===== src/rtl/cont_dec.sv =====
// cont_dec: divides clk_in by 2*HALF_PERIOD into a registered 50%-duty clk_out with a toggle tick
module cont_dec #(
    parameter int HALF_PERIOD = 10,
    parameter int CNT_W       = $clog2(HALF_PERIOD)
) (
    input  logic             clk_in,
    input  logic             reset,
    output logic             clk_out,
    output logic [CNT_W-1:0] count,
    output logic             tick
);
    localparam logic [CNT_W-1:0] LAST = CNT_W'(HALF_PERIOD - 1);
    localparam logic [CNT_W-1:0] ONE  = CNT_W'(1);
    logic [CNT_W-1:0] count_d, count_q;
    logic             clk_out_d, clk_out_q;
    logic             tick_d, tick_q;
    // advance the edge counter; at the last edge of a half period wrap, toggle and pulse tick
    always_comb begin
        count_d   = count_q + ONE;
        clk_out_d = clk_out_q;
        tick_d    = 1'b0;
        if (count_q == LAST) begin
            count_d   = '0;
            clk_out_d = ~clk_out_q;
            tick_d    = 1'b1;
        end else if (count_q > LAST) begin
            count_d = '0;
        end
    end
    // state flops; reset clears everything at once so clk_out can never be high in reset
    always_ff @(posedge clk_in or negedge reset) begin
        if (!reset) begin
            count_q   <= '0;
            clk_out_q <= 1'b0;
            tick_q    <= 1'b0;
        end else begin
            count_q   <= count_d;
            clk_out_q <= clk_out_d;
            tick_q    <= tick_d;
        end
    end
    assign clk_out = clk_out_q;
    assign count   = count_q;
    assign tick    = tick_q;
endmodule


===== config.mk =====
export PLATFORM = asap7
export DESIGN_NAME = cont_dec
export DESIGN_NICKNAME = d
export VERILOG_FILES = /design/src/rtl/cont_dec.sv
export SDC_FILE = /design/constraint.sdc
export NUM_CORES = 1
export LEC_CHECK = 0
export BUFFER_PORTS_ARGS = -buffer_cell BUFx4_ASAP7_75t_R
export CAP_MARGIN = 20
export CORE_AREA = 1 1 5.1 5.3
export CORNER = TC
export DETAILED_ROUTE_END_ITERATION = 8
export DIE_AREA = 0 0 6.1 6.3
export PLACE_DENSITY_LB_ADDON = 0.2
export SLEW_MARGIN = 20
export SYNTH_ARGS = -nofsm -noshare
export SYNTH_HDL_FRONTEND = slang
export SYNTH_SLANG_ARGS = --single-unit

===== constraint.sdc =====
# times in ps, capacitances in fF
create_clock -name clk_in -period 170 [get_ports clk_in]
set_clock_uncertainty 5 [all_clocks]
set_input_delay 17 -clock clk_in [delete_from_list [all_inputs] [get_ports clk_in]]
set_output_delay 17 -clock clk_in [all_outputs]
set_load 3 [all_outputs]

==> metrics.txt, run 1 <==
outcome finished with violations; failing checks negative setup slack; PortBufs 7; final worst setup slack -7.299 ps; Post-Synthesis Cells 24; diodes inserted 0; type of the worst setup path flop to flop; share of layout cells above drive strength 1 between 60% and 70%; Root Buffer BUFx2; core area 16.40 um^2; Max Clk Rate about 5600 MHz; PD cells 9049 nW/um^2; vias per cell approximately 3.7; final period utilization 104.3%; wire length per cell ~0.89 um; number of distinct library cells after synthesis 13; largest net degree at the start of global routing 7; CTS tree built; aggregate global routing overflow 0; Hold Vio Cnt, Final 0; Worst-Margin Slew around 53 ps; crit end category flop; fin. max-slew vios 0; detailed placer's ending HPWL between 50 and 60 um; DRC 0; DR iter-0 viols 0; Die Y 6.300 um; Synth Warn # 1; Worst Setup Start Kind flop; Initial Util 23.73%; Post-DRT Antenna Nets 0; Rows 15; Bufs on Longest Clock Path 2; arrival time at the worst endpoint 192 ps; setup TNS -24.60 ps; first-pass GRT wire length 119 um; Mapped Area 3.893 um^2; WL final 71 um; RSZ-0062 raised after global routing true; via count 293; Final Setup Violations 7; post-synthesis sequential area ratio 58.43%; Net count, final 54; DRT Pass-1 Iters 1; Hold Crit Class primary input to async pin; Clock Latency Late Sink 36 ps; min Tclk post-route 177.3 ps; Worst VDD drop 2.360 mV; largest fanout on the critical path 5; Die ar. 38.43 um^2; Post-DP Area 6.138 um^2; I/O Pins 8; routability cong. 0.4699; slew margin rel. 83.42%; Final Cell Area 7.100 um^2; dpl ws -8.164 ps; static leakage 0.008160 uW; Mean Syn Cell Area 0.1622 um^2; Die Span X 6.100 um; TritonCTS Sinks 6; H-tree depth 1; overall routing resource usage 2.716%; Reg clk slew, reported paths 13 ps; vias in the first global route 286; cts bufs inserted 3; max cap viols 0; area growth from synthesis to layout 82.39%; CP Data Required Time 185 ps; #FFs+latches synth 6
## cells in the final DEF (no fill, tap or decap), drive strengths merged
cell type  synthesis  final
AND2               3      3
AND3               1      1
AND4               1      1
AO21               1      1
AO32               1      1
BUF                0     21
DFFASRHQN          6      6
INV                6      6
NOR2               1      1
TIEHI              1      6
XNOR2              2      2
XOR2               1      1
## flip-flops by register name, indices dropped and copies added, names as in the netlist
name	count
count	4
clk_out	1
tick	1
## area by class of cell
type / count / area, um^2
tie cells: 6 / 0.2624
inverters: 6 / 0.3353
flip-flops and latches: 6 / 2.274
fillers: 89 / 9.302
well taps: 30 / 0.8748
clock buffers: 3 / 0.2187
multi-input cells: 11 / 1.254
repair buffers: 18 / 1.881
## final timing paths
check                          from  endpoint  slack [ps]  cells past startpoint
max                        count[1]  count[1]          -7                      3
min                           reset  count[0]           7                      3
max reg2reg                count[1]  count[1]          -7                      3
min reg2reg                 clk_out   clk_out          66                      2
max in group asynchronous     reset  count[2]         138                      3
min in group clk_in         clk_out   clk_out          66                      2
## through the flow
stage          hold WS (ps)  power, uW  util [%]  instances
5_1_grt               6.262      66.96     43.29         80
6_report              7.169      64.25     43.29         80
3_3_place_gp          12.40      31.63     37.42         71
3_5_place_dp          12.62      31.67     37.42         71
4_1_cts               7.240      65.00     41.87         78
2_1_floorplan        -9.163      30.31         -         29
## critical path, stage by stage, from the launching register on
cell and delay [ps]:
DFFASRHQNx1 76, BUFx3 30, XOR2x2 31, AND2x2 19
## logic make-up (layout without fill, tap and decap cells)
family,Yosys count,count (layout),synth area share [%]
XOR/XNOR,3,3,12.73
AO/OA/AOI/OAI,2,2,5.243
buffers and inverters,6,27,8.240
other,1,6,1.124
flip-flops,6,6,58.43
AND/OR/NAND/NOR,6,6,14.23
## power by group
part	leakage (uW)	internal (uW)	switching, uW
clock	0.000205	17.9	14.5
sequential	0.00103	28.9	0
combinational	0.00693	1.13	1.91
## cell usage after synthesis, drive strengths merged
cell type | number | share of area (%)
AND2 | 3 | 6.7
DFFASRHQN | 6 | 58
INV | 6 | 8.2
XNOR2 | 2 | 8.6
AND3 | 1 | 2.2
NOR2 | 1 | 2.2
TIEHI | 1 | 1.1
AND4 | 1 | 3.0
AO32 | 1 | 3.0
XOR2 | 1 | 4.1
AO21 | 1 | 2.2
## repair_timing
action,CTS,global route
setup endpoints to repair,8,9
endpoints found under the hold margin,6,0
setup buffers,2,2
hold buffers,2,0
pin swaps,3,1
resized for setup,8,2
## routing by layer
layer | routed length, um | up-vias | global-route usage, %
M1 | - | 117 | -
M2 | 25 | 159 | 4.334
M3 | 33 | 12 | 4.638
M4 | 9 | 5 | 2.867
M5 | 3 | 0 | 1.850
M6 | 0 | 0 | 0
M7 | 0 | - | 0
Note: power is estimated with default switching activity, not from simulation.
==> inputs of run 2 (changes only) <==
Settings changed: ABC_AREA from default to 1.
==> run 2 against run 1 <==
The flow still finishes with violations (negative setup slack). Register-to-register slack gained 9.6 ps. Via count up 32%. Final cell count grew 19%. Setup slack gained 4.7 ps. Largest cell class unchanged. Largest power group unchanged. Highest routed layer unchanged.
==> metrics.txt, run 2 <==
crit end category output port (was flop); largest fanout on the critical path 3 (was 5); share of layout cells above drive strength 1 61.54% (was 60.00%); RSZ-0062 raised after global routing true (unchanged); Hold WS 8.961 ps (was 7.169 ps); Max Clk Rate 5793 MHz (was 5640 MHz); commonest non-fill, non-tap cell in the layout BUFx3 (unchanged); DRT Pass-1 Iters 1 (unchanged); Worst Setup Start Kind flop (unchanged); #FFs+latches synth 6 (unchanged); Final Cell Area 8.617 um^2 (was 7.100 um^2); core area 16.40 um^2 (unchanged); H-tree depth 1 (unchanged); clock network fraction of total power 50.0% (was 50.4%); Post-DP Area 6.955 um^2 (was 6.138 um^2); aggregate global routing overflow 0 (unchanged); static leakage 0.01013 uW (was 0.008160 uW); count leader, synth DFFASRHQNx1 (unchanged); worst path cell trace BUFx3 > INVx4 > BUFx6f (was BUFx3 > XOR2x2 > AND2x2); Clock Latency Late Sink 35 ps (was 36 ps); largest net degree at the start of global routing 7 (unchanged); Hold Vio Cnt, Final 0 (unchanged); DR iter-0 viols 0 (unchanged); Synth Warn # 1 (unchanged); failing checks negative setup slack (unchanged); wire length per cell 0.9579 um (was 0.8875 um); min Tclk post-route 172.6 ps (was 177.3 ps); Slowest-stage cell, CP DFFASRHQNx1 (unchanged); Reg clk slew, reported paths 12 ps (was 13 ps); area growth from synthesis to layout 76.43% (was 82.39%); Worst path max stage delay 62 ps (was 76 ps); final period utilization 101.5% (was 104.3%); CP Data Required Time 148 ps (was 185 ps); Post-Synthesis Cells 33 (was 24); synth cell count leaders DFFASRHQNx1, INVx2, NAND2x1, NOR2x1 (was DFFASRHQNx1, INVx1, AND2x2); via count 387 (was 293); overall routing resource usage 3.451% (was 2.716%); Sw Pwr 16.08 uW (was 16.38 uW); cts bufs inserted 3 (unchanged); final worst setup slack -2.609 ps (was -7.299 ps); top cells by area, synth DFFASRHQNx1, NAND2x1, NOR2x1 (was DFFASRHQNx1, AND2x2, INVx1); fin util 52.53% (was 43.29%); diodes inserted 0 (unchanged); vias in the first global route 382 (was 286); fin. max-slew vios 0 (unchanged); simple-gate portion of the synthesized area 34.63% (was 14.23%); post-synthesis sequential area ratio 46.57% (was 58.43%); Hold Crit Class primary input to async pin (unchanged); Largest register FFs 4 (unchanged); cell taking the most area after synthesis DFFASRHQNx1 (unchanged); max cap viols 0 (unchanged); detailed placer's ending HPWL 66 um (was 53.70 um); outcome finished with violations (unchanged); fill cell count 92 (was 89); XOR/XNOR Fraction of Synth Area 0% (was 12.73%); TritonCTS Sinks 6 (unchanged); I/O Pins 8 (unchanged); Mapped Area 4.884 um^2 (was 3.893 um^2); Die Y 6.300 um (unchanged); Die Span X 6.100 um (unchanged); type of the worst setup path flop to output port (was flop to flop); Compound-Gate Fraction of Synth Area 8.955% (was 5.243%); Initial Util 29.78% (was 23.73%); Post-DRT Antenna Nets 0 (unchanged); post-synthesis adder-cell area fraction 0% (unchanged); commonest non-fill, non-tap cells in the layout BUFx3, DFFASRHQNx1, TIEHIx1 (unchanged); async set-reset flop share out of synthesis 100.0% (unchanged); Bufs on Longest Clock Path 2 (unchanged); part of the power in registers 45.1% (was 44.9%); first-pass GRT wire length 160 um (was 119 um); r2r setup slk 2 ps (was -7 ps); CTS tree built (unchanged); Worst-Margin Slew 43.45 ps (was 53.07 ps); Cell Int Power 47.86 uW (about the same); Final Setup Violations 2 (was 7); arrival time at the worst endpoint 151 ps (was 192 ps); Comb pwr share 4.9% (was 4.7%); DRC 0 (unchanged); slew margin rel. 86.42% (was 83.42%); Worst VDD drop 2.749 mV (was 2.360 mV); post-synth top area share 46.57% (was 58.43%); Sw Share 25.15% (was 25.50%); largest family of logic cells by synthesized area simple AND/OR/NAND/NOR gates (unchanged); Die ar. 38.43 um^2 (unchanged); PD cells 7422 nW/um^2 (was 9049 nW/um^2); WL final 91 um (was 71 um); number of distinct library cells after synthesis 17 (was 13); Mean Syn Cell Area 0.1480 um^2 (was 0.1622 um^2); most frequently used flop master after synthesis DFFASRHQNx1 (unchanged); Root Buffer BUFx2 (unchanged); PortBufs 7 (unchanged); Net count, final 69 (was 54); Rows 15 (unchanged); routability cong. 0.4664 (was 0.4699); vias per cell 4.074 (was 3.663)
-- run 2: through the flow --
step / instances / worst slack [ps] / power [uW] / setup TNS (ps)
after global placement: 78 / 0.6872 / 31.66 / 0
after CTS: 93 / -5.904 / 65.00 / -6.798
final: 95 / -2.609 / 63.95 / -3.394
after detailed placement: 78 / -1.899 / 31.69 / -1.899
after global routing: 95 / -8.990 / 67.52 / -23.97
after floorplan: 38 / 1.061 / 30.31 / 0
-- run 2: path summary, 6_finish.rpt --
path,from,end,cells after the start
min in group clk_in,clk_out,clk_out,3
worst min register to register,clk_out,clk_out,3
worst max register to register,count[0],clk_out,5
worst min-delay path,reset,count[3],3
max in group asynchronous,reset,count[0],3
worst max-delay path,count[3],count[3],3
-- run 2: logic make-up after synthesis --
family,after synthesis
buffers and inverters,7
other,1
and+or+nand+nor,15
DFF,6
AOI/OAI and AO/OA,4
-- run 2: area by class of cell --
type	instances	area (um^2)	share of cell area (%)
repair buffers	24	2.274	26.40
flip-flops and latches	6	2.274	26.40
well taps	30	0.8748	10.15
tie cells	6	0.2624	3.046
multi-input cells	19	2.245	26.06
inverters	7	0.4666	5.415
clock buffers	3	0.2187	2.538
-- run 2: layer usage --
metal | GRT usage (%) | vias up | wire (um)
M4 | 1.835 | 5 | 8
M1 | - | 155 | -
M3 | 6.591 | 17 | 47
M5 | 1.850 | 0 | 2
M7 | 0 | - | 0
M6 | 0 | 0 | 0
M2 | 6.736 | 210 | 32
-- run 2: power groups by stage --
stage               logic [uW]  registers, uW  clock network (uW)
floorplan                0.937           29.4                   0
global placement          2.30           29.4                   0
detailed placement        2.33           29.4                   0
CTS                       3.10           28.9                33.0
global route              3.31           28.8                35.4
finish                    3.12           28.9                32.0
-- run 2: worst max-delay path, delay by kind of cell (launching register included) --
| kind | cells | cell delay, ps |
|---|---|---|
| flip-flops | 1 | 62 |
| buffers and inverters | 3 | 53 |
-- run 2: repair_timing --
item / CTS / global route
endpoints found under the setup margin: 6 / 5
pin swaps: 2 / 2
setup buffers: 10 / 2
hold buffers: 2 / 0
hold endpoints to repair: 6 / 0
gates resized for setup: 7 / 2
==> inputs of run 3 (changes only) <==
Settings changed: CELL_PAD_IN_SITES_DETAIL_PLACEMENT from default to 1, CELL_PAD_IN_SITES_GLOBAL_PLACEMENT from default to 1.
==> run 3 against run 2 <==
The run still ends with negative setup slack unresolved. Clock power is 6% higher. Non-clock buffer count increased by 2. Register-to-register slack got worse by 7 ps. Critical endpoint is now tick.
==> metrics.txt, run 3 (synthesized netlist as in run 2, its figures left out) <==
share of layout cells above drive strength 1 61.19% (was 61.54%); type of the worst setup path flop to flop (was flop to output port); Final Setup Violations 4 (was 2); I/O Pins 8 (unchanged); CTS tree built (unchanged); TritonCTS Sinks 6 (unchanged); core area 16.40 um^2 (unchanged); worst path cell trace BUFx6f > NOR2x2 > INVx2 > BUFx3 > NOR2x1 (was BUFx3 > INVx4 > BUFx6f); slew margin rel. 84.96% (was 86.42%); overall routing resource usage 3.793% (was 3.451%); final worst setup slack -4.783 ps (was -2.609 ps); Largest register FFs 4 (unchanged); first-pass GRT wire length 172 um (was 160 um); max cap viols 0 (unchanged); Slowest-stage cell, CP DFFASRHQNx1 (unchanged); crit end category flop (was output port); WL final 101 um (was 91 um); routability cong. 0.4625 (was 0.4664); Hold WS 6.975 ps (was 8.961 ps); Buf/Inv on CP 3 (unchanged); largest fanout on the critical path 3 (unchanged); Hold Crit Class primary input to async pin (unchanged); CP Data Required Time 184 ps (was 148 ps); commonest non-fill, non-tap cell in the layout BUFx3 (unchanged); Crit path depth 5 (was 3); fin util 54.04% (was 52.53%); Net count, final 71 (was 69); diodes inserted 0 (unchanged); Worst path max stage delay 74 ps (was 62 ps); Die ar. 38.43 um^2 (unchanged); Worst Setup Start Kind flop (unchanged); RSZ-0062 raised after global routing true (unchanged); Reg clk slew, reported paths 14 ps (was 12 ps); PD cells 7423 nW/um^2 (was 7422 nW/um^2); Die Span X 6.100 um (unchanged); failing checks negative setup slack (unchanged); PortBufs 7 (unchanged); DRT Pass-1 Iters 2 (was 1); Worst-Margin Slew 48.12 ps (was 43.45 ps); Clock Latency Late Sink 36 ps (was 35 ps); fin. max-slew vios 0 (unchanged); Die Y 6.300 um (unchanged); arrival time at the worst endpoint 188 ps (was 151 ps); min Tclk post-route 174.8 ps (was 172.6 ps); cell depth of the worst flop-to-flop path 5 (unchanged); commonest non-fill, non-tap cells in the layout BUFx3, DFFASRHQNx1, TIEHIx1 (unchanged); via count 378 (was 387); Initial Util 29.78% (unchanged); DR iter-0 viols 6 (was 0); r2r setup slk -5 ps (was 2 ps); Worst VDD drop 1.602 mV (was 2.749 mV); Max Clk Rate 5721 MHz (was 5793 MHz); DRC 0 (unchanged); aggregate global routing overflow 0 (unchanged); vias in the first global route 386 (was 382); wire length per cell 1.041 um (was 0.9579 um); largest net degree at the start of global routing 7 (unchanged); cts bufs inserted 3 (unchanged); H-tree depth 1 (unchanged); outcome finished with violations (unchanged); detailed placer's ending HPWL 67.30 um (was 66 um); Post-DRT Antenna Nets 0 (unchanged); vias per cell 3.897 (was 4.074); area growth from synthesis to layout 81.50% (was 76.43%); static leakage 0.01096 uW (was 0.01013 uW); Hold Vio Cnt, Final 0 (unchanged); Rows 15 (unchanged); Root Buffer BUFx2 (unchanged); Bufs on Longest Clock Path 2 (unchanged); critical path's top delay family flip-flops (unchanged); final period utilization 102.8% (was 101.5%)
## run 3: cell count changes in the layout (fill, tap and decap cells not counted), sizes merged
| cell | delta |
|---|---|
| BUF | +2 |
## run 3: area by class of cell
cell class,instances,area (um^2)
Inverter,7,0.4666
Sequential cell,6,2.274
Tap cell,30,0.8748
Multi-Input combinational cell,19,2.187
Timing Repair Buffer,26,2.581
Fill cell,124,7.538
Tie cell,6,0.2624
Clock buffer,3,0.2187
## run 3: timing repair
item,CTS,global route
setup buffers,7,6
pin swaps,1,0
gates cloned,0,0
hold buffers,2,0
setup endpoints to repair,5,9
resized for setup,8,3
endpoints found under the hold margin,6,0
## run 3: report_power, final
| group | total, uW | switching, uW | internal, uW |
|---|---|---|---|
| clock | 33.9 | 15.9 | 17.9 |
| combinational | 3.11 | 1.97 | 1.13 |
| sequential | 28.8 | 0 | 28.8 |
| total | 65.8 | 17.9 | 47.9 |
## run 3: final timing paths
kind,to,from
worst min-delay path,count[0],reset
worst min register to register,clk_out,clk_out
worst max-delay path,tick,count[0]
max in group asynchronous,count[2],reset
min in group clk_in,clk_out,clk_out
worst max register to register,tick,count[0]
## run 3: through the flow
step,instances,area [um^2],power [uW],setup TNS [ps],setup WS [ps]
global route,97,8.865,68.24,-37.70,-8.672
CTS,91,8.267,65.27,-34.36,-15.61
global placement,79,7.042,31.68,0,0.7359
detailed placement,79,7.042,31.67,-2.787,-2.334
floorplan,38,5.103,30.31,0,1.061
finish,97,8.865,65.81,-10.67,-4.783
## run 3: worst reg2reg max path, delay by kind of cell, from the launching register on
family                 cells  stage delay [ps]
buffers and inverters      3               57
DFF                        1               74
and+or+nand+nor            2               21
## run 3: layer usage
layer | global-route usage (%) | routed length, um
M7 | 0 | 0
M6 | 0 | 0
M5 | 2.285 | 4
M4 | 2.523 | 8
M3 | 6.835 | 47
M2 | 7.202 | 41
